The PDK used here is ASAP7 with modified .lib files: the timing, capacitance and power values were changed, while the .lef, .gds and wire RC files are unchanged. All results below are for the modified .lib, and differ from what the original PDK gives.

--- config.mk ---
export PLATFORM = asap7
export DESIGN_NAME = mul32_seq_ctrl
export DESIGN_NICKNAME = d
export VERILOG_FILES = /design/src/rtl/mul32_seq_ctrl.sv
export SDC_FILE = /design/constraint.sdc
export NUM_CORES = 1
export LEC_CHECK = 0
export BUFFER_PORTS_ARGS = -buffer_cell BUFx2_ASAP7_75t_R
export CAP_MARGIN = 30
export CORE_AREA = 1.2 1.2 17.5 17.7
export CORNER = TC
export CTS_CLUSTER_DIAMETER = 20
export DETAILED_ROUTE_END_ITERATION = 16
export DIE_AREA = 0 0 18.7 18.9
export PLACE_DENSITY_LB_ADDON = 0.25
export SLEW_MARGIN = 20
export SYNTH_ARGS = -nofsm -noshare
export SYNTH_HDL_FRONTEND = slang
export SYNTH_SLANG_ARGS = --single-unit
export TC_NLDM_LIB_FILES = /design/modified/asap7sc7p5t_AO_RVT_TT_nldm_211120.lib /design/modified/asap7sc7p5t_INVBUF_RVT_TT_nldm_220122.lib /design/modified/asap7sc7p5t_OA_RVT_TT_nldm_211120.lib /design/modified/asap7sc7p5t_SIMPLE_RVT_TT_nldm_211120.lib /design/modified/asap7sc7p5t_SEQ_RVT_TT_nldm_220123.lib
--- constraint.sdc ---
# times in ps, capacitances in fF
create_clock -name clk -period 410 [get_ports clk]
set_input_delay 41 -clock clk [delete_from_list [all_inputs] [get_ports clk]]
set_output_delay 41 -clock clk [all_outputs]
set_load 5 [all_outputs]
--- src/rtl/mul32_seq_ctrl.sv ---
// mul32_seq_ctrl: sequential control stage around a combinational 32x32
// unsigned multiplier. Operands are registered as magnitudes and held for
// SETTLE_CYCLES clocks. The product is then captured, re-signed and offered
// downstream over a valid/ready handshake. Holding the inputs turns the long
// ripple path through the multiplier into a registered multicycle path.
module mul32_seq_ctrl #(
  parameter int SETTLE_CYCLES = 4
) (
  input  logic        clk,
  input  logic        rst_n,
  input  logic        in_valid,
  output logic        in_ready,
  input  logic [31:0] in_a,
  input  logic [31:0] in_b,
  input  logic        in_signed,
  output logic [31:0] mul_a,
  output logic [31:0] mul_b,
  input  logic [63:0] mul_product,
  output logic        out_valid,
  input  logic        out_ready,
  output logic [63:0] out_product,
  output logic        busy
);

  typedef enum logic [1:0] {
    IDLE   = 2'd0,
    SETTLE = 2'd1,
    DONE   = 2'd2
  } state_t;

  // The counter starts at SETTLE_CYCLES-1, so the capture happens exactly
  // SETTLE_CYCLES edges after the accept edge.
  localparam logic [3:0] CNT_LOAD = 4'(SETTLE_CYCLES - 1);

  generate
    if (SETTLE_CYCLES < 1 || SETTLE_CYCLES > 15) begin : g_bad_settle
      $error("mul32_seq_ctrl: SETTLE_CYCLES must be in 1..15");
    end
  endgenerate

  state_t      state_reg;
  state_t      state_next;
  logic [3:0]  cnt_reg;
  logic        neg_reg;
  logic [31:0] mul_a_reg;
  logic [31:0] mul_b_reg;
  logic [63:0] out_product_reg;
  logic        out_valid_reg;

  logic        accept;
  logic        capture;
  logic        retire;

  // Both operands go through the same magnitude conversion. The two's
  // complement negation is mod 2^32, so 0x80000000 maps to itself, which is
  // the correct unsigned magnitude 2^31.
  logic [31:0] op_in  [2];
  logic [31:0] op_mag [2];

  assign op_in[0] = in_a;
  assign op_in[1] = in_b;

  genvar gi;
  generate
    for (gi = 0; gi < 2; gi++) begin : g_mag
      assign op_mag[gi] = (in_signed & op_in[gi][31]) ? (~op_in[gi] + 32'd1)
                                                       : op_in[gi];
    end
  endgenerate

  // State register.
  always_ff @(posedge clk or negedge rst_n) begin
    if (!rst_n) begin
      state_reg <= IDLE;
    end else begin
      state_reg <= state_next;
    end
  end

  // Next-state logic and the per-state strobes that drive the datapath.
  always_comb begin
    state_next = state_reg;
    accept     = 1'b0;
    capture    = 1'b0;
    retire     = 1'b0;
    case (state_reg)
      IDLE: begin
        if (in_valid) begin
          accept     = 1'b1;
          state_next = SETTLE;
        end
      end
      SETTLE: begin
        if (cnt_reg == 4'd0) begin
          capture    = 1'b1;
          state_next = DONE;
        end
      end
      DONE: begin
        if (out_ready) begin
          retire     = 1'b1;
          state_next = IDLE;
        end
      end
      default: state_next = IDLE;
    endcase
  end

  // Datapath: operand capture, settle countdown and result capture/hold.
  // The result is kept after the handshake; only out_valid drops.
  always_ff @(posedge clk or negedge rst_n) begin
    if (!rst_n) begin
      mul_a_reg       <= 32'd0;
      mul_b_reg       <= 32'd0;
      neg_reg         <= 1'b0;
      cnt_reg         <= 4'd0;
      out_product_reg <= 64'd0;
      out_valid_reg   <= 1'b0;
    end else begin
      if (accept) begin
        mul_a_reg <= op_mag[0];
        mul_b_reg <= op_mag[1];
        neg_reg   <= in_signed & (in_a[31] ^ in_b[31]);
        cnt_reg   <= CNT_LOAD;
      end else if (state_reg == SETTLE && cnt_reg != 4'd0) begin
        cnt_reg <= cnt_reg - 4'd1;
      end

      if (capture) begin
        out_product_reg <= neg_reg ? (~mul_product + 64'd1) : mul_product;
        out_valid_reg   <= 1'b1;
      end else if (retire) begin
        out_valid_reg <= 1'b0;
      end
    end
  end

  assign in_ready    = (state_reg == IDLE);
  assign busy        = (state_reg != IDLE);
  assign mul_a       = mul_a_reg;
  assign mul_b       = mul_b_reg;
  assign out_valid   = out_valid_reg;
  assign out_product = out_product_reg;

endmodule

--- asap7_excerpts/config.mk ---
# Some lines of asap7/config.mk
# The design's config.mk overrides what is set with ?=.
export DONT_USE_CELLS          = *x1p*_ASAP7* *xp*_ASAP7*
export DONT_USE_CELLS          += SDF* ICG*
export IO_PLACER_H             ?= M4
export IO_PLACER_V             ?= M5
export MIN_ROUTING_LAYER       ?= M2
export MIN_CLK_ROUTING_LAYER   ?= M4
export MAX_ROUTING_LAYER       ?= M7
--- asap7_excerpts/tech.lef ---
# Some lines of asap7/lef/asap7_tech_1x_201209.lef
LAYER M1
  TYPE ROUTING ;
  DIRECTION VERTICAL ;
  PITCH 0.036 ;
  WIDTH 0.018 ;
END M1
LAYER M2
  TYPE ROUTING ;
  DIRECTION HORIZONTAL ;
  WIDTH 0.018 ;
  PITCH 0.045 0.036 ;
END M2
LAYER M3
  TYPE ROUTING ;
  DIRECTION VERTICAL ;
  PITCH 0.036 ;
  WIDTH 0.018 ;
END M3
LAYER M4
  TYPE ROUTING ;
  DIRECTION HORIZONTAL ;
  PITCH 0.048 ;
  WIDTH 0.024 ;
END M4
LAYER M5
  TYPE ROUTING ;
  DIRECTION VERTICAL ;
  PITCH 0.048 ;
  WIDTH 0.024 ;
END M5
LAYER M6
  TYPE ROUTING ;
  DIRECTION HORIZONTAL ;
  PITCH 0.064 ;
  WIDTH 0.032 ;
END M6
LAYER M7
  TYPE ROUTING ;
  DIRECTION VERTICAL ;
  PITCH 0.064 ;
  WIDTH 0.032 ;
  TYPE ROUTING ;
  DIRECTION VERTICAL ;
END M7
# Some lines of asap7/lef/asap7sc7p5t_28_R_1x_220121a.lef
SITE asap7sc7p5t
  CLASS CORE ;
  SIZE 0.054 BY 0.270 ;
END asap7sc7p5t
--- asap7_excerpts/setRC.tcl ---
# Some lines of asap7/setRC.tcl
# kohm/um and fF/um, for estimates until the routed wires are extracted.
set_layer_rc -layer M2 -resistance 4.62311E-02 -capacitance 1.84542E-01
set_layer_rc -layer M3 -resistance 3.63251E-02 -capacitance 1.53955E-01
set_layer_rc -layer M4 -resistance 2.03083E-02 -capacitance 1.89434E-01
set_layer_rc -layer M5 -resistance 1.93005E-02 -capacitance 1.71593E-01
set_layer_rc -layer M6 -resistance 1.18619E-02 -capacitance 1.76146E-01
set_layer_rc -layer M7 -resistance 1.25311E-02 -capacitance 1.47030E-01
set_wire_rc -signal -resistance 3.23151E-02 -capacitance 1.73323E-01
set_wire_rc -clock -resistance 5.13971E-02 -capacitance 1.44549E-01
--- asap7_excerpts/modified/cells.lib ---
/* modified .lib (not the original values) */
/* An excerpt, not the whole library; the values are the modified ones that the flow read. Cells:
   for some kinds of gate, the type with the most instances after synthesis of the first run. It
   also covers part of the worst setup path after synthesis of the first run. Some of that path's
   arcs have their delay table, with only the index points near the path's slews and loads. Where
   several tables fit an arc's edges, the slowest sets its delay; tables that set no delay on this
   path are left out. The other tables are samples, cut to their first index points. All files have
   the units and conditions of the first. Other cells, attributes and tables are omitted. */
/* /design/modified/asap7sc7p5t_AO_RVT_TT_nldm_211120.lib (modified) */
library (asap7sc7p5t_AO_RVT_TT_nldm_211120) {
  delay_model : table_lookup;
  capacitive_load_unit (1,ff);
  leakage_power_unit : "1pW";
  time_unit : "1ps";
  voltage_unit : "1V";
  input_threshold_pct_fall : 50;
  input_threshold_pct_rise : 50;
  nom_voltage : 0.7;
  output_threshold_pct_fall : 50;
  output_threshold_pct_rise : 50;
  slew_lower_threshold_pct_fall : 10;
  slew_lower_threshold_pct_rise : 10;
  slew_upper_threshold_pct_fall : 90;
  slew_upper_threshold_pct_rise : 90;
  lu_table_template (delay_template_7x7_x1) {
    variable_1 : input_net_transition;
    variable_2 : total_output_net_capacitance;
  }
  cell (AO21x1_ASAP7_75t_R) {
    area : 0.08748;
    leakage_power () {
      value : 214.759;
    }
    pin (Y) {
      direction : output;
      function : "(A1 * A2) + (B)";
      timing () {
        related_pin : "A1";
        timing_sense : positive_unate;
        timing_type : combinational;
        cell_rise (delay_template_7x7_x1) {
          index_1 ("5, 10");
          index_2 ("0.72, 1.44, 2.88");
          values ( \
            "16.8285, 20.1315, 26.1334", \
            "17.9467, 21.2481, 27.2445" \
          );
        }
      }
    }
    pin (A1) {
      direction : input;
      capacitance : 0.472621;
    }
    pin (A2) {
      direction : input;
      capacitance : 0.484517;
    }
    pin (B) {
      direction : input;
      capacitance : 0.485126;
    }
  }
}
/* /design/modified/asap7sc7p5t_INVBUF_RVT_TT_nldm_220122.lib (modified) */
library (asap7sc7p5t_INVBUF_RVT_TT_nldm_211120) {
  lu_table_template (delay_template_7x7_x1) {
    variable_1 : input_net_transition;
    variable_2 : total_output_net_capacitance;
  }
  cell (BUFx2_ASAP7_75t_R) {
    area : 0.0729;
    leakage_power () {
      value : 177.354;
    }
    pin (Y) {
      direction : output;
      function : "A";
    }
    pin (A) {
      direction : input;
      capacitance : 0.486194;
    }
  }
  cell (BUFx3_ASAP7_75t_R) {
    area : 0.08748;
    pin (Y) {
      direction : output;
      function : "A";
      timing () {
        related_pin : "A";
        timing_sense : positive_unate;
        timing_type : combinational;
        cell_fall (delay_template_7x7_x1) {
          index_1 ("20, 40, 80");
          index_2 ("1.44, 2.88, 5.76, 11.52");
          values ( \
            "18.4989, 20.3586, 23.4972, 28.9599", \
            "23.712, 25.6684, 28.911, 34.5369", \
            "30.9137, 33.0184, 36.4502, 42.2685" \
          );
        }
      }
    }
    pin (A) {
      direction : input;
      capacitance : 0.572927;
    }
  }
  cell (INVx1_ASAP7_75t_R) {
    area : 0.04374;
    leakage_power () {
      value : 63.9485;
    }
    pin (Y) {
      direction : output;
      function : "!A";
      timing () {
        related_pin : "A";
        timing_sense : negative_unate;
        timing_type : combinational;
        cell_rise (delay_template_7x7_x1) {
          index_1 ("5, 10, 20");
          index_2 ("0.72, 1.44, 2.88");
          values ( \
            "5.73293, 8.16824, 12.9277", \
            "7.22047, 9.6412, 14.3697", \
            "9.62236, 12.6729, 17.5666" \
          );
        }
      }
    }
    pin (A) {
      direction : input;
      capacitance : 0.508341;
    }
  }
}
/* /design/modified/asap7sc7p5t_OA_RVT_TT_nldm_211120.lib (modified) */
library (asap7sc7p5t_OA_RVT_TT_nldm_211120) {
  lu_table_template (delay_template_7x7_x1) {
    variable_1 : input_net_transition;
    variable_2 : total_output_net_capacitance;
  }
  power_lut_template (power_template_7x7_x1) {
    variable_1 : input_transition_time;
    variable_2 : total_output_net_capacitance;
  }
  cell (OA211x2_ASAP7_75t_R) {
    area : 0.11664;
    pin (Y) {
      direction : output;
      function : "(A1 * B * C) + (A2 * B * C)";
      timing () {
        related_pin : "B";
        timing_sense : positive_unate;
        timing_type : combinational;
        when : "(A1 * A2 * C)";
        cell_fall (delay_template_7x7_x1) {
          index_1 ("10, 20");
          index_2 ("1.44, 2.88");
          values ( \
            "48.2544, 53.5503", \
            "52.5779, 57.8483" \
          );
        }
      }
    }
    pin (A1) {
      direction : input;
      capacitance : 0.517378;
    }
    pin (A2) {
      direction : input;
      capacitance : 0.547922;
    }
    pin (B) {
      direction : input;
      capacitance : 0.417441;
    }
    pin (C) {
      direction : input;
      capacitance : 0.428721;
    }
  }
  cell (OA21x2_ASAP7_75t_R) {
    area : 0.10206;
    leakage_power () {
      value : 181.378;
    }
    pin (Y) {
      direction : output;
      function : "(A1 * B) + (A2 * B)";
      internal_power () {
        related_pin : "B";
        when : "(!A1 * A2)";
        rise_power (power_template_7x7_x1) {
          index_1 ("5, 10, 20");
          index_2 ("1.44, 2.88, 5.76");
          values ( \
            "0.291774, 0.305874, 0.32018", \
            "0.285554, 0.299229, 0.3139", \
            "0.278525, 0.284855, 0.300789" \
          );
        }
      }
    }
    pin (A1) {
      direction : input;
      capacitance : 0.587965;
    }
    pin (A2) {
      direction : input;
      capacitance : 0.619984;
    }
    pin (B) {
      direction : input;
      capacitance : 0.607013;
    }
  }
}
/* /design/modified/asap7sc7p5t_SIMPLE_RVT_TT_nldm_211120.lib (modified) */
library (asap7sc7p5t_SIMPLE_RVT_TT_nldm_211120) {
  lu_table_template (delay_template_7x7_x1) {
    variable_1 : input_net_transition;
    variable_2 : total_output_net_capacitance;
  }
  power_lut_template (power_template_7x7_x1) {
    variable_1 : input_transition_time;
    variable_2 : total_output_net_capacitance;
  }
  cell (AND2x2_ASAP7_75t_R) {
    area : 0.08748;
    leakage_power () {
      value : 169.258;
    }
    pin (Y) {
      direction : output;
      function : "(A * B)";
      timing () {
        related_pin : "A";
        timing_sense : positive_unate;
        timing_type : combinational;
        cell_rise (delay_template_7x7_x1) {
          index_1 ("5, 10, 20");
          index_2 ("1.44, 2.88, 5.76");
          values ( \
            "16.0897, 19.0566, 24.2114", \
            "17.0927, 20.0506, 25.2252", \
            "19.0042, 21.9571, 27.1185" \
          );
        }
      }
    }
    pin (A) {
      direction : input;
      capacitance : 0.463993;
    }
    pin (B) {
      direction : input;
      capacitance : 0.505269;
    }
  }
  cell (NAND2x1_ASAP7_75t_R) {
    area : 0.08748;
    leakage_power () {
      value : 133.204;
    }
    pin (Y) {
      direction : output;
      function : "(!A) + (!B)";
      timing () {
        related_pin : "A";
        timing_sense : negative_unate;
        timing_type : combinational;
        cell_rise (delay_template_7x7_x1) {
          index_1 ("5, 10");
          index_2 ("0.72, 1.44");
          values ( \
            "9.44316, 12.1406", \
            "11.0042, 13.7901" \
          );
        }
      }
    }
    pin (A) {
      direction : input;
      capacitance : 0.762441;
    }
    pin (B) {
      direction : input;
      capacitance : 0.762555;
    }
  }
  cell (NOR2x1_ASAP7_75t_R) {
    area : 0.08748;
    leakage_power () {
      value : 169.049;
    }
    pin (Y) {
      direction : output;
      function : "(!A * !B)";
      timing () {
        related_pin : "A";
        timing_sense : negative_unate;
        timing_type : combinational;
        cell_rise (delay_template_7x7_x1) {
          index_1 ("5, 10");
          index_2 ("0.72, 1.44");
          values ( \
            "8.35653, 10.8827", \
            "9.71036, 12.2565" \
          );
        }
      }
    }
    pin (A) {
      direction : input;
      capacitance : 0.881197;
    }
    pin (B) {
      direction : input;
      capacitance : 0.895118;
    }
  }
  cell (OR3x2_ASAP7_75t_R) {
    area : 0.10206;
    pin (Y) {
      direction : output;
      function : "(A) + (B) + (C)";
      timing () {
        related_pin : "C";
        timing_sense : positive_unate;
        timing_type : combinational;
        cell_fall (delay_template_7x7_x1) {
          index_1 ("5, 10, 20");
          index_2 ("2.88, 5.76");
          values ( \
            "55.6465, 65.0346", \
            "57.2579, 66.624", \
            "60.1352, 69.5486" \
          );
        }
      }
    }
    pin (A) {
      direction : input;
      capacitance : 0.479083;
    }
    pin (B) {
      direction : input;
      capacitance : 0.446401;
    }
    pin (C) {
      direction : input;
      capacitance : 0.470181;
    }
  }
  cell (OR4x1_ASAP7_75t_R) {
    area : 0.10206;
    leakage_power () {
      value : 109.257;
    }
    pin (Y) {
      direction : output;
      function : "(A) + (B) + (C) + (D)";
      internal_power () {
        related_pin : "D";
        rise_power (power_template_7x7_x1) {
          index_1 ("5, 10, 20");
          index_2 ("0.72, 1.44");
          values ( \
            "0.12313, 0.128196", \
            "0.119194, 0.124018", \
            "0.114112, 0.117618" \
          );
        }
      }
    }
    pin (A) {
      direction : input;
      capacitance : 0.482902;
    }
    pin (B) {
      direction : input;
      capacitance : 0.447003;
    }
    pin (C) {
      direction : input;
      capacitance : 0.443699;
    }
    pin (D) {
      direction : input;
      capacitance : 0.459458;
    }
  }
  cell (OR5x1_ASAP7_75t_R) {
    area : 0.11664;
    pin (Y) {
      direction : output;
      function : "(A) + (B) + (C) + (D) + (E)";
      timing () {
        related_pin : "E";
        timing_sense : positive_unate;
        timing_type : combinational;
        cell_fall (delay_template_7x7_x1) {
          index_1 ("5, 10, 20, 40, 80");
          index_2 ("0.72, 1.44");
          values ( \
            "64.508, 70.9798", \
            "66.0727, 72.4924", \
            "68.749, 75.1761", \
            "73.3365, 79.783", \
            "80.2195, 86.7853" \
          );
        }
      }
    }
    pin (A) {
      direction : input;
      capacitance : 0.418495;
    }
    pin (B) {
      direction : input;
      capacitance : 0.38043;
    }
    pin (C) {
      direction : input;
      capacitance : 0.379085;
    }
    pin (D) {
      direction : input;
      capacitance : 0.379595;
    }
    pin (E) {
      direction : input;
      capacitance : 0.409815;
    }
  }
  cell (TIEHIx1_ASAP7_75t_R) {
    area : 0.04374;
    leakage_power () {
      value : 1.84135;
    }
    pin (H) {
      direction : output;
      function : "1";
    }
  }
  cell (XOR2x2_ASAP7_75t_R) {
    area : 0.16038;
    leakage_power () {
      value : 382.872;
    }
    pin (Y) {
      direction : output;
      function : "(A * !B) + (!A * B)";
      timing () {
        related_pin : "A";
        timing_sense : positive_unate;
        timing_type : combinational;
        when : "!B";
        cell_rise (delay_template_7x7_x1) {
          index_1 ("5, 10");
          index_2 ("1.44, 2.88");
          values ( \
            "29.1166, 34.0547", \
            "30.6414, 35.5761" \
          );
        }
      }
    }
    pin (A) {
      direction : input;
      capacitance : 0.90242;
    }
    pin (B) {
      direction : input;
      capacitance : 0.95259;
    }
  }
}
/* /design/modified/asap7sc7p5t_SEQ_RVT_TT_nldm_220123.lib (modified) */
library (asap7sc7p5t_SEQ_RVT_TT_nldm_220123) {
  lu_table_template (delay_template_7x7) {
    variable_1 : input_net_transition;
    variable_2 : total_output_net_capacitance;
  }
  power_lut_template (passive_power_template_7x1) {
    variable_1 : input_transition_time;
  }
  cell (DFFASRHQNx1_ASAP7_75t_R) {
    area : 0.37908;
    leakage_power () {
      value : 585.767;
    }
    pin (QN) {
      direction : output;
      function : "IQN";
      timing () {
        related_pin : "CLK";
        timing_sense : non_unate;
        timing_type : rising_edge;
        cell_rise (delay_template_7x7) {
          index_1 ("5, 10, 20");
          index_2 ("0.72, 1.44, 2.88");
          values ( \
            "66.1589, 72.8497, 83.8521", \
            "68.3838, 75.0723, 86.0822", \
            "72.7123, 79.4231, 90.4211" \
          );
        }
      }
    }
    pin (CLK) {
      direction : input;
      capacitance : 0.499931;
      internal_power () {
        when : "(!D * !RESETN * !SETN * !QN)";
        rise_power (passive_power_template_7x1) {
          index_1 ("5, 10, 20");
          values ( \
            "0.339108, 0.335417, 0.32922" \
          );
        }
      }
    }
    pin (D) {
      direction : input;
      capacitance : 0.606613;
    }
    pin (RESETN) {
      direction : input;
      capacitance : 0.798973;
    }
    pin (SETN) {
      direction : input;
      capacitance : 1.16581;
    }
    ff (IQN,IQNN) {
      clear : "!SETN";
      clocked_on : "CLK";
      next_state : "!D";
      preset : "!RESETN";
    }
  }
}
(results with the modified .lib)
# Yosys cells after proc, flatten, opt, wreduce, memory -nomap -nowiden
# Index checks and enable logic that the tools add are counted.
totals:
  reg_bits: 136
  input_bits: 133
  output_inout_bits: 131
  elab_cells: 48
classes:
  reduce_logical: 8
  n_mux: 17
  n_bitwise: 7
  eq_ne: 5
  n_addsub: 4
op_table:
  columns: ["cell", "count"]
  rows:
  - ["32-bit by 1-bit adder with 32-bit output, second input constant", 2]
  - ["64-bit by 1-bit adder with 64-bit output, second input constant", 1]
  - ["32-bit 2-to-1 mux", 2]
  - ["64-bit 2-to-1 mux", 1]
  - ["32-bit inverter", 2]
  - ["64-bit inverter", 1]
  - ["1-bit 2-to-1 mux", 8]
  - ["4-bit 2-to-1 mux", 2]
  - ["2-bit 2-to-1 mux", 3]
  - ["2-bit inequality test, second input constant", 3]
  - ["2-bit one-hot mux with 3 select lines", 1]
  - ["2-bit nonzero test", 3]
  - ["4-bit logical NOT", 1]
  - ["4-bit nonzero test", 1]
  - ["4-bit by 1-bit subtractor with 4-bit output, second input constant", 1]
  - ["1-bit AND", 3]
  - ["3-bit AND reduction", 1]
  - ["2-bit by 1-bit equality test with 1-bit output, second input constant", 1]
  - ["2-bit equality test, second input constant", 1]
  - ["2-bit logical NOT", 1]
  - ["1-bit logical AND", 1]
  - ["1-bit XOR", 1]

# Depth between registers and ports, before layout
# Gate-level depths: netlist of the first run.
depth:
  word_depth: 4
  depth_mapped: 8
  depth_no_buf: 5

# Worst setup path after synthesis of the first run
# Ideal clock, no wire load.
synth_timing:
  path_kind: "input to register"
  start: "in in_a[16]"
  end: "reg mul_a_reg[23] (netlist: mul_a[23])"
  path_slack_ps: 24.1
  cell_stages: 6
  t_arrival_ps: 375.6
  t_required_ps: 399.6
  setup_time_ps: 10.4
  cell_sequence: "OR5x1 OR5x1 BUFx3 OR3x2 OR5x1 OA211x2"
synth_via:
  elab_chain_cells: 3
synth_lines:
  columns: ["item", "line_no", "text"]
  rows:
  - ["from (decl)", "13", "input logic [31:0] in_a,"]
  - ["32-bit inverter", "66", "assign op_mag[gi] = (in_signed & op_in[gi][31]) ? (~op_in[gi] + 32'd1)"]
  - ["32-bit by 1-bit adder with 32-bit output", "66", null]
  - ["32-bit 2-to-1 mux", "66", null]
  - ["to (signal assigned)", "121", "mul_a_reg <= op_mag[0];"]
  - ["to (decl)", "45", "logic [31:0] mul_a_reg;"]
# Every way passes these cells.
# A chain may end at the register's enable or synchronous reset.

# Final worst setup path of the first run
layout_timing:
  start: "reg cnt_reg[1]"
  end: "reg out_product_reg[54] (netlist: out_product[54])"
layout_via:
  elab_chain_cells: 3
layout_lines:
  columns: ["item", "line_no", "text"]
  rows:
  - ["from (decl)", "43", "logic [3:0] cnt_reg;"]
  - ["from (signal assigned)", "126", "cnt_reg <= cnt_reg - 4'd1;"]
  - ["4-bit logical NOT", "94", "if (cnt_reg == 4'd0) begin"]
  - ["1-bit 2-to-1 mux", "94", null]
  - ["1-bit 2-to-1 mux", "86", "case (state_reg)"]
  - ["to (signal assigned)", "130", "out_product_reg <= neg_reg ? (~mul_product + 64'd1) : mul_product;"]
  - ["to (decl)", "47", "logic [63:0] out_product_reg;"]
# Every way passes these cells.

# The excerpt's cells in the synthesized netlist of the first run
synth_cells_by_type:
  columns: ["cell_type", "count", "area_um2"]
  rows:
  - ["INVx1", 141, 6.167]
  - ["DFFASRHQNx1", 136, 51.555]
  - ["OA21x2", 116, 11.839]
  - ["OR4x1", 116, 11.839]
  - ["BUFx2", 60, 4.374]
  - ["XOR2x2", 54, 8.661]
  - ["NOR2x1", 34, 2.974]
  - ["AO21x1", 32, 2.799]
  - ["AND2x2", 30, 2.624]
  - ["NAND2x1", 30, 2.624]
  - ["OA211x2", 23, 2.683]
  - ["OR5x1", 23, 2.683]
  - ["BUFx3", 2, 0.175]
  - ["OR3x2", 1, 0.102]
  - ["TIEHIx1", 1, 0.044]
  - ["types not in the excerpt (14)", 296, 35.269]
  - ["all cells", 1095, 146.412]

# Worst setup path after synthesis of the first run, arc by arc
# Ideal clock, no wire load.
synth_path_start:
  path_kind: "input to register"
  input_arrival_ps: 41.0
synth_path_arcs:
  columns: ["cell_type", "pins", "edge_in_out", "input_slew_ps", "load_fF", "cell_delay_ps"]
  rows:
  - ["OR5x1", "E->Y", "fall->fall", 0.0, 0.86, 64.2]
  - ["OR5x1", "E->Y", "fall->fall", 24.5, 0.57, 68.5]
  - ["BUFx3", "A->Y", "fall->fall", 21.4, 4.17, 22.1]
  - ["OR3x2", "C->Y", "fall->fall", 11.9, 4.00, 61.4]
  - ["OR5x1", "E->Y", "fall->fall", 33.1, 0.41, 69.0]
  - ["OA211x2", "B->Y", "fall->fall", 19.6, 0.60, 49.4]
synth_path_end:
  t_arrival_ps: 375.6
  t_required_ps: 399.6
  path_slack_ps: 24.1

(results with the modified .lib)
==> run summary, run 1 <==
crit-path cells = AND4x1 -> INVx1 -> OR3x1 -> BUFx6f -> OR4x1 -> OA211x2
Core Box Area = 263.3 µm²
minimum clock period = 354.5 ps
WP buf/inv = 2
post-synthesis cell area = 146.4 µm²
Internal = 2.250 mW
clk slew on worst S/H paths = 15 ps
vias in the first global route = 11,339
Synth cell types = 29
Post-Syn Instances = 1,095
via count = 12,143
area share of the largest cell type after synthesis = 35.21%
Pre-antenna DRT Iters = 4
final wirelength = 3.636 mm
Final nets = 1,647
peak supply drop = 8.674 mV
I/O Buffers = 263
critical path class = reg -> reg
clock root cell = BUFx4
Die X = 18.70 µm
leak pwr = 186.2 nW
area leader, netlist = DFFASRHQNx1
Die ar. = 353.4 µm²
Worst setup SP type = register
Resize count post-CTS = 0
endpoints failing setup = 0
largest net degree at the start of global routing = 86
asr flop ratio synth = 100.0%
drt wl/cell = 2.208 µm
total congestion overflow = 0
Max Cap Viol = 0
placed insts = 1,594
Net Switching = 1.094 mW
pwr dens = 18,340 mW/mm²
Final Wtd Congestion = 0.6105
crit share post-route = 86.46%
CTS Buffer Depth = 2
Synth-to-Final Area Change = 24.53%
critical path capture point type = register
Antenna Diode Count = 0
Seq/Total Area, Yosys = 35.21%
Starting Density = 55.60%
total CTS buffers = 17
Final Skew = 4.820 ps
Clock power frac = 15.1%
Seq pwr share = 28.2%
IO Count = 264
Finished Layout Cells = 1,647
max incr delay on CP = 89 ps
DRC = 0
Worst Hold Depth = 3
Synth Warn # = 1
CTS H-tree lvls = 4
CP delay by family, top = simple AND/OR/NAND/NOR gates
Slew Limit Headroom = 43.30%
Crit path depth = 6
RSZ-0062 raised after global routing = false
FP Rows = 60
Crit-path slowest cell = DFFASRHQNx1
run status = completed
vias per inst = 7.373
power share of the combinational group = 56.7%
Avg Inst Size Synth = 0.1337 µm²
CTS tree = done
Setup Fix Bufs, Post-CTS = 0
Clock Sinks = 136
Final Hold Vio Count = 0
ratio of cells with drive above 1 in the final layout = 46.69%
first-pass GRT wire length = 5.683 mm
post-layout power = 3.344 mW
switch share = 32.71%
CP Data Arrival Time = 413 ps
Largest register FFs = 64
Synth area leaders = DFFASRHQNx1 35%, OA21x2 8.1%, OR4x1 8.1%
worst-margin pin slew = 181.4 ps
CP Data Required Time = 468 ps
Slew Limit Fails = 0
ys flop type = DFFASRHQNx1
Worst Path Max Fanout = 42
DRT antenna net count = 0
Global Route Usage Sum = 12.22%
setup tns final = 0 ps
Hold Crit Class = in -> reg
die height = 18.90 µm
FF+latch count, synth = 136
post-detail-place hpwl = 2.846 mm
fmax = 2.821 GHz
worst-skew pair later-pin latency = 68 ps
initial drt markers = 287
Worst Reg-to-Reg Cells = 6
==> per-layer routing <==
| metal | GRT usage, % | wire (µm) | vias up |
|---|---|---|---|
| M7 | 0 | 0 | - |
| M6 | 0 | 0 | 0 |
| M5 | 4.413 | 199 | 0 |
| M4 | 4.673 | 488 | 200 |
| M3 | 24.43 | 1744 | 904 |
| M2 | 26.57 | 1203 | 6484 |
| M1 | - | - | 4555 |
==> repair_timing <==
action	in CTS	in global routing
endpoints found under the setup margin	0	0
endpoints found under the hold margin	63	0
hold buffers	21	0
==> cell usage after synthesis (30+ instances only) <==
master,number
OA21x2,116
INVx1,141
DFFASRHQNx1,136
OR4x1,116
OR2x2,85
XOR2x2,54
NOR2x1,34
OR3x1,47
BUFx2,60
AO21x1,32
NAND2x1,30
OAI21x1,32
AND2x2,30
==> tightest hold or removal path, stage by stage <==
cell and delay [ps]:
BUFx2 19, AND2x2 20, AOI21x1 9
==> final cells by class <==
cell class	instances	area (µm²)
Sequential cell	136	51.55
Tap cell	120	3.499
Multi-Input combinational cell	755	84.10
Inverter	141	6.182
Timing Repair Buffer	327	24.95
Clock inverter	15	2.726
Tie cell	136	5.949
Clock buffer	17	3.368
Fill cell	1483	80.99
==> path summary, 6_finish.rpt <==
path	startpoint	end	slack, ps
setup reg to reg	cnt_reg[1]	out_product[54]	56
hold / removal	in_signed	mul_a[31]	2
hold reg to reg	out_product[36]	out_product[36]	75
min in group asynchronous	rst_n	out_product[55]	5
max in group asynchronous	rst_n	out_product[10]	323
setup / recovery	cnt_reg[1]	out_product[54]	56
==> per-stage QoR <==
stage	hold WS [ps]	utilization [%]	worst slack [ps]	cell area, µm²
floorplan	13.70	-	24.05	152.3
global placement	52.07	66.35	5.816	174.7
detailed placement	52.06	66.35	2.971	174.7
CTS	1.677	69.24	67.50	182.3
global route	0.6115	69.24	57.28	182.3
finish	2.256	69.24	55.52	182.3
==> layout by cell type (no fill, tap or decap), types with 18 or more instances in the layout <==
cell | netlist | layout
AOI211x1 | 23 | 23
OA21x2 | 116 | 116
AND3x1 | 25 | 25
NAND2x1 | 30 | 30
TIEHIx1 | 1 | 136
BUFx3 | 2 | 36
NOR2x1 | 34 | 34
OA31x2 | 21 | 21
AND2x2 | 30 | 30
OAI21x1 | 32 | 32
BUFx2 | 60 | 283
OA211x2 | 23 | 23
INVx1 | 141 | 141
OR4x1 | 116 | 116
OR2x2 | 85 | 85
OR5x1 | 23 | 23
AO21x1 | 32 | 32
XOR2x2 | 54 | 54
DFFASRHQNx1 | 136 | 136
XNOR2x2 | 18 | 18
OR3x1 | 47 | 47
==> power by group through the flow <==
| stage | logic [mW] | registers [mW] | clock network (mW) |
|---|---|---|---|
| 2_1_floorplan | 1.43 | 0.940 | 0 |
| 3_3_place_gp | 1.88 | 0.950 | 0 |
| 3_5_place_dp | 1.90 | 0.953 | 0 |
| 4_1_cts | 1.91 | 0.943 | 0.507 |
| 5_1_grt | 1.96 | 0.951 | 0.521 |
| 6_report | 1.90 | 0.942 | 0.505 |
==> cell families (layout without fill, tap and decap cells) <==
kind of cell	count (synthesis)	count (layout)	synth area share (%)
AOI/OAI and AO/OA	268	268	22.58
other	1	136	0.02987
xor gates and xnor gates	72	72	7.887
DFF	136	136	35.21
and+or+nand+nor	415	415	26.98
buffers and inverters	203	500	7.319
No activity file was read; power rests on OpenSTA's default activity.
==> inputs of run 2 (changes only) <==
==> constraint.sdc (replaced) <==
# times in ps, capacitances in fF
create_clock -name clk -period 410 [get_ports clk]
set_input_delay 82 -clock clk [delete_from_list [all_inputs] [get_ports clk]]
set_output_delay 82 -clock clk [all_outputs]
set_load 5 [all_outputs]
(results with the modified .lib)
==> run 2 against run 1 <==
Critical endpoint is now out_product[62]. Non-clock buffer count increased by 54. Highest routed layer unchanged. Largest cell class unchanged. Global-route usage rose by 0.47 points. Final cell count is 3.3% higher.
==> run summary, run 2 (synthesis results as in run 1) <==
run status = completed
clk slew on worst S/H paths = 15 ps
Antenna Diode Count = 0
max incr delay on CP = 78 ps
I/O Buffers = 263
Largest register FFs = 64
WP buf/inv = 2
critical path class = in -> reg
Final Hold Vio Count = 0
Crit Reg-Reg Startpoint = neg_reg
pwr dens = 18,000 mW/mm²
die height = 18.90 µm
Critical Path Start = mul_product[2]
total CTS buffers = 17
minimum clock period = 381.5 ps
Die X = 18.70 µm
CP Data Required Time = 465 ps
Resize count post-CTS = 0
total congestion overflow = 0
first-pass GRT wire length = 5.882 mm
Starting Density = 55.60%
via count = 12,495
endpoints failing setup = 0
final wirelength = 3.787 mm
critical path capture point type = register
Final Wtd Congestion = 0.6177
ratio of cells with drive above 1 in the final layout = 48.51%
most frequent cells in the layout = 262 x BUFx2, 141 x INVx1, 136 x DFFASRHQNx1, 136 x TIEHIx1
Synth-to-Final Area Change = 27.99%
DRC = 0
RSZ-0062 raised after global routing = false
leak pwr = 197.2 nW
IO Count = 264
DRT antenna net count = 0
hold buffers post-CTS = 0
Clock Sinks = 136
final design utilization = 71.17%
FP Rows = 60
CTS Buffer Depth = 2
Global Route Usage Sum = 12.69%
vias in the first global route = 11,659
largest net degree at the start of global routing = 66
Final nets = 1,701
CTS tree = done
vias per inst = 7.346
Worst setup SP type = input port
Crit-path slowest cell = OR5x1
initial drt markers = 333
crit-path cells = BUFx2 -> OR5x1 -> BUFx3 -> OR4x1 -> OA31x2 -> OR5x1 -> OA211x2
CP delay by family, top = simple AND/OR/NAND/NOR gates
Setup Fix Bufs, Post-CTS = 0
Min Hold Slack = 8.729 ps
post-detail-place hpwl = 2.957 mm
Worst Path Max Fanout = 9
Final Instance Area = 187.4 µm²
worst-margin pin slew = 179.7 ps
drt wl/cell = 2.226 µm
Slew Limit Headroom = 43.85%
most frequent CP cell = OR5x1
Core Box Area = 263.3 µm²
CTS H-tree lvls = 4
Pre-antenna DRT Iters = 4
crit share post-route = 93.04%
fmax = 2.621 GHz
Placement Cell Area = 181.3 µm²
commonest non-fill, non-tap cell in the layout = BUFx2
clock root cell = BUFx4
Hold Crit Class = in -> async
worst-skew pair later-pin latency = 67 ps
peak supply drop = 9.440 mV
Max Cap Viol = 0
Die ar. = 353.4 µm²
Slew Limit Fails = 0
Final Skew = 4.861 ps
CP Data Arrival Time = 437 ps
run 2: cell count changes in the layout (fill, tap and decap cells not counted):
cell | before | now
INVx2 | 1 | 2
CKINVDCx6p67 | 3 | 2
CKINVDCx5p33 | 2 | 3
INVx3 | 3 | 1
INVx5 | 1 | 2
BUFx2 | 283 | 262
BUFx3 | 36 | 110
BUFx6f | 8 | 9
run 2: path summary, 6_finish.rpt:
kind,slack [ps],cells past startpoint,end
setup / recovery,29,7,out_product[62]
hold / removal,9,1,out_product[10]
setup reg to reg,70,4,out_product[58]
hold reg to reg,74,1,out_product[44]
max in group asynchronous,274,2,out_valid
min in group clk,31,3,out_product[63]
run 2: layout make-up:
cell class                 count  area (µm²)
timing repair buffer         381       30.03
tap                          120       3.499
multi-input combinational    755       84.10
clock inverter                15       2.712
fill                        1414       75.92
sequential                   136       51.55
inverter                     141       6.182
tie                          136       5.949
clock buffer                  17       3.368
run 2: metrics by stage:
step                total power, mW  setup slack (ps)  cells  setup TNS [ps]
detailed placement            2.880            -37.81   1669          -365.4
CTS                           3.386             29.16   1701               0
global placement              2.865            -32.81   1669          -270.4
global route                  3.464             22.85   1701               0
floorplan                     2.370            -2.040   1230          -4.170
finish                        3.373             28.54   1701               0
run 2: layer usage:
| layer | wire length (µm) | global-route usage, % | part of all wire [%] | up-vias |
|---|---|---|---|---|
| M5 | 181 | 4.087 | 4.8 | 0 |
| M6 | 0 | 0 | 0 | 0 |
| M2 | 1263 | 28.40 | 33 | 6695 |
| M4 | 507 | 4.251 | 13 | 171 |
| M3 | 1834 | 25.55 | 48 | 966 |
| M7 | 0 | 0 | 0 | - |
| M1 | - | - | - | 4663 |
run 2: worst register-to-register path, stage by stage (launching register included):
cell	delay, ps
DFFASRHQNx1	78
INVx2	43
OA31x2	88
OR5x1	73
OA211x2	51
run 2: report_power, final:
part / internal [mW] / leakage [nW] / switching (mW) / total (mW)
combinational: 1.08 / 138 / 0.843 / 1.92
clock: 0.322 / 8.80 / 0.184 / 0.506
sequential: 0.870 / 50.6 / 0.0733 / 0.943
total: 2.27 / 197 / 1.10 / 3.37
==> inputs of run 3 (changes only) <==
- BUFFER_PORTS_ARGS: -buffer_cell BUFx2_ASAP7_75t_R -> -buffer_cell BUFx4_ASAP7_75t_R
(results with the modified .lib)
==> run 3 against run 2 <==
Sequential power hardly changed. Via count is 0.42% lower. Routed wire length is 0.11% lower. Largest power group unchanged.
==> run summary, run 3 (synthesis results as in run 1) <==
Final Hold Vio Count = 0
vias per inst = 7.306
Synth-to-Final Area Change = 33.26%
endpoints failing setup = 0
RSZ-0062 raised after global routing = false
vias in the first global route = 11,651
IO Count = 264
first-pass GRT wire length = 5.951 mm
worst-margin pin slew = 166.5 ps
final design utilization = 74.10%
leak pwr = 216.4 nW
Worst setup SP type = input port
CTS H-tree lvls = 4
post-detail-place hpwl = 2.959 mm
I/O Buffers = 263
final wirelength = 3.783 mm
Clock Sinks = 136
CP Data Required Time = 466 ps
DRT antenna net count = 0
Placement Cell Area = 189.1 µm²
critical path class = in -> reg
worst-skew pair later-pin latency = 69 ps
initial drt markers = 302
die height = 18.90 µm
fmax = 2.641 GHz
Core Box Area = 263.3 µm²
total CTS buffers = 17
Largest register FFs = 64
Max Cap Viol = 0
reg2reg setup slack = 49 ps
Finished Layout Cells = 1,703
Worst Path Max Fanout = 6
Die ar. = 353.4 µm²
WP buf/inv = 2
post-layout power = 3.596 mW
Final nets = 1,703
M3 Routed Length = 1.822 mm
CP delay by family, top = simple AND/OR/NAND/NOR gates
Slew Limit Fails = 0
via count = 12,442
ratio of cells with drive above 1 in the final layout = 48.58%
Crit-path slowest cell = OR5x1
clk slew on worst S/H paths = 14 ps
setup tns final = 0 ps
Antenna Diode Count = 0
commonest non-fill, non-tap cell in the layout = BUFx4
hold buffers post-CTS = 0
crit share post-route = 92.34%
Resize count post-CTS = 0
FP Rows = 60
clock root cell = BUFx4
largest net degree at the start of global routing = 89
total congestion overflow = 0
pwr dens = 18,430 mW/mm²
critical path capture point type = register
Pre-antenna DRT Iters = 4
minimum clock period = 378.6 ps
M4 WL = 518 µm
Final Skew = 5.261 ps
fillcell total = 1,434
crit-path cells = BUFx4 -> OR5x1 -> BUFx3 -> OR4x1 -> OA31x2 -> OR4x1 -> OA211x2
run status = completed
Final Instance Area = 195.1 µm²
Hold Crit Class = in -> async
CP Data Arrival Time = 435 ps
Starting Density = 55.60%
most frequent cells in the layout = 264 x BUFx4, 141 x INVx1, 136 x DFFASRHQNx1, 136 x TIEHIx1
CTS tree = done
Die X = 18.70 µm
Final Wtd Congestion = 0.6171
Slew Limit Headroom = 47.96%
pre-CTS setup slack = -31.78 ps
max incr delay on CP = 75 ps
Min Hold Slack = 25.63 ps
final worst setup slack = 31.41 ps
most frequent CP cell = OR4x1
DRT M2 WL = 1.237 mm
drt wl/cell = 2.221 µm
Global Route Usage Sum = 12.80%
placed insts = 1,671
DRC = 0
DR top layer = M6
peak supply drop = 10.06 mV
Setup Fix Bufs, Post-CTS = 0
CTS Buffer Depth = 2
## run 3: cell types whose count changed in the layout (fill, tap and decap cells not counted), sizes merged
cell  change
BUF       +2
## run 3: path summary, 6_finish.rpt
kind / startpoint / to / cells past startpoint
max: mul_product[2] / out_product[46] / 7
min: rst_n / out_product[11] / 1
max reg2reg: cnt_reg[1] / out_product[37] / 6
min reg2reg: out_product[40] / out_product[40] / 1
max in group asynchronous: rst_n / mul_a[26] / 2
min in group clk: mul_product[63] / out_product[63] / 3
## run 3: cell type report
class                           instances  area, µm²  share of cell area (%)
Clock inverter                         15      2.654                   1.360
Multi-Input combinational cell        755      84.10                   43.10
Sequential cell                       136      51.55                   26.42
Clock buffer                           17      3.368                   1.726
Inverter                              141      6.182                   3.168
Timing Repair Buffer                  383      37.81                   19.38
Tie cell                              136      5.949                   3.049
Tap cell                              120      3.499                   1.793
## run 3: worst register-to-register path, delay by kind of cell (launching register included)
kind            cells  stage delay [ps]
compound gates      1               53
flops               1               90
buf+inv             2               37
simple gates        3              172
## run 3: where the power goes
part / internal (mW) / total [mW] / switching [mW]
clock: 0.321 / 0.505 / 0.184
sequential: 0.870 / 0.942 / 0.0717
combinational: 1.30 / 2.15 / 0.846
## run 3: metal layers
layer | up-vias | GRT usage [%]
M1 | 4667 | -
M2 | 6608 | 28.37
M3 | 979 | 25.28
M4 | 186 | 4.962
M5 | 2 | 4.413
M6 | 0 | 0
M7 | - | 0
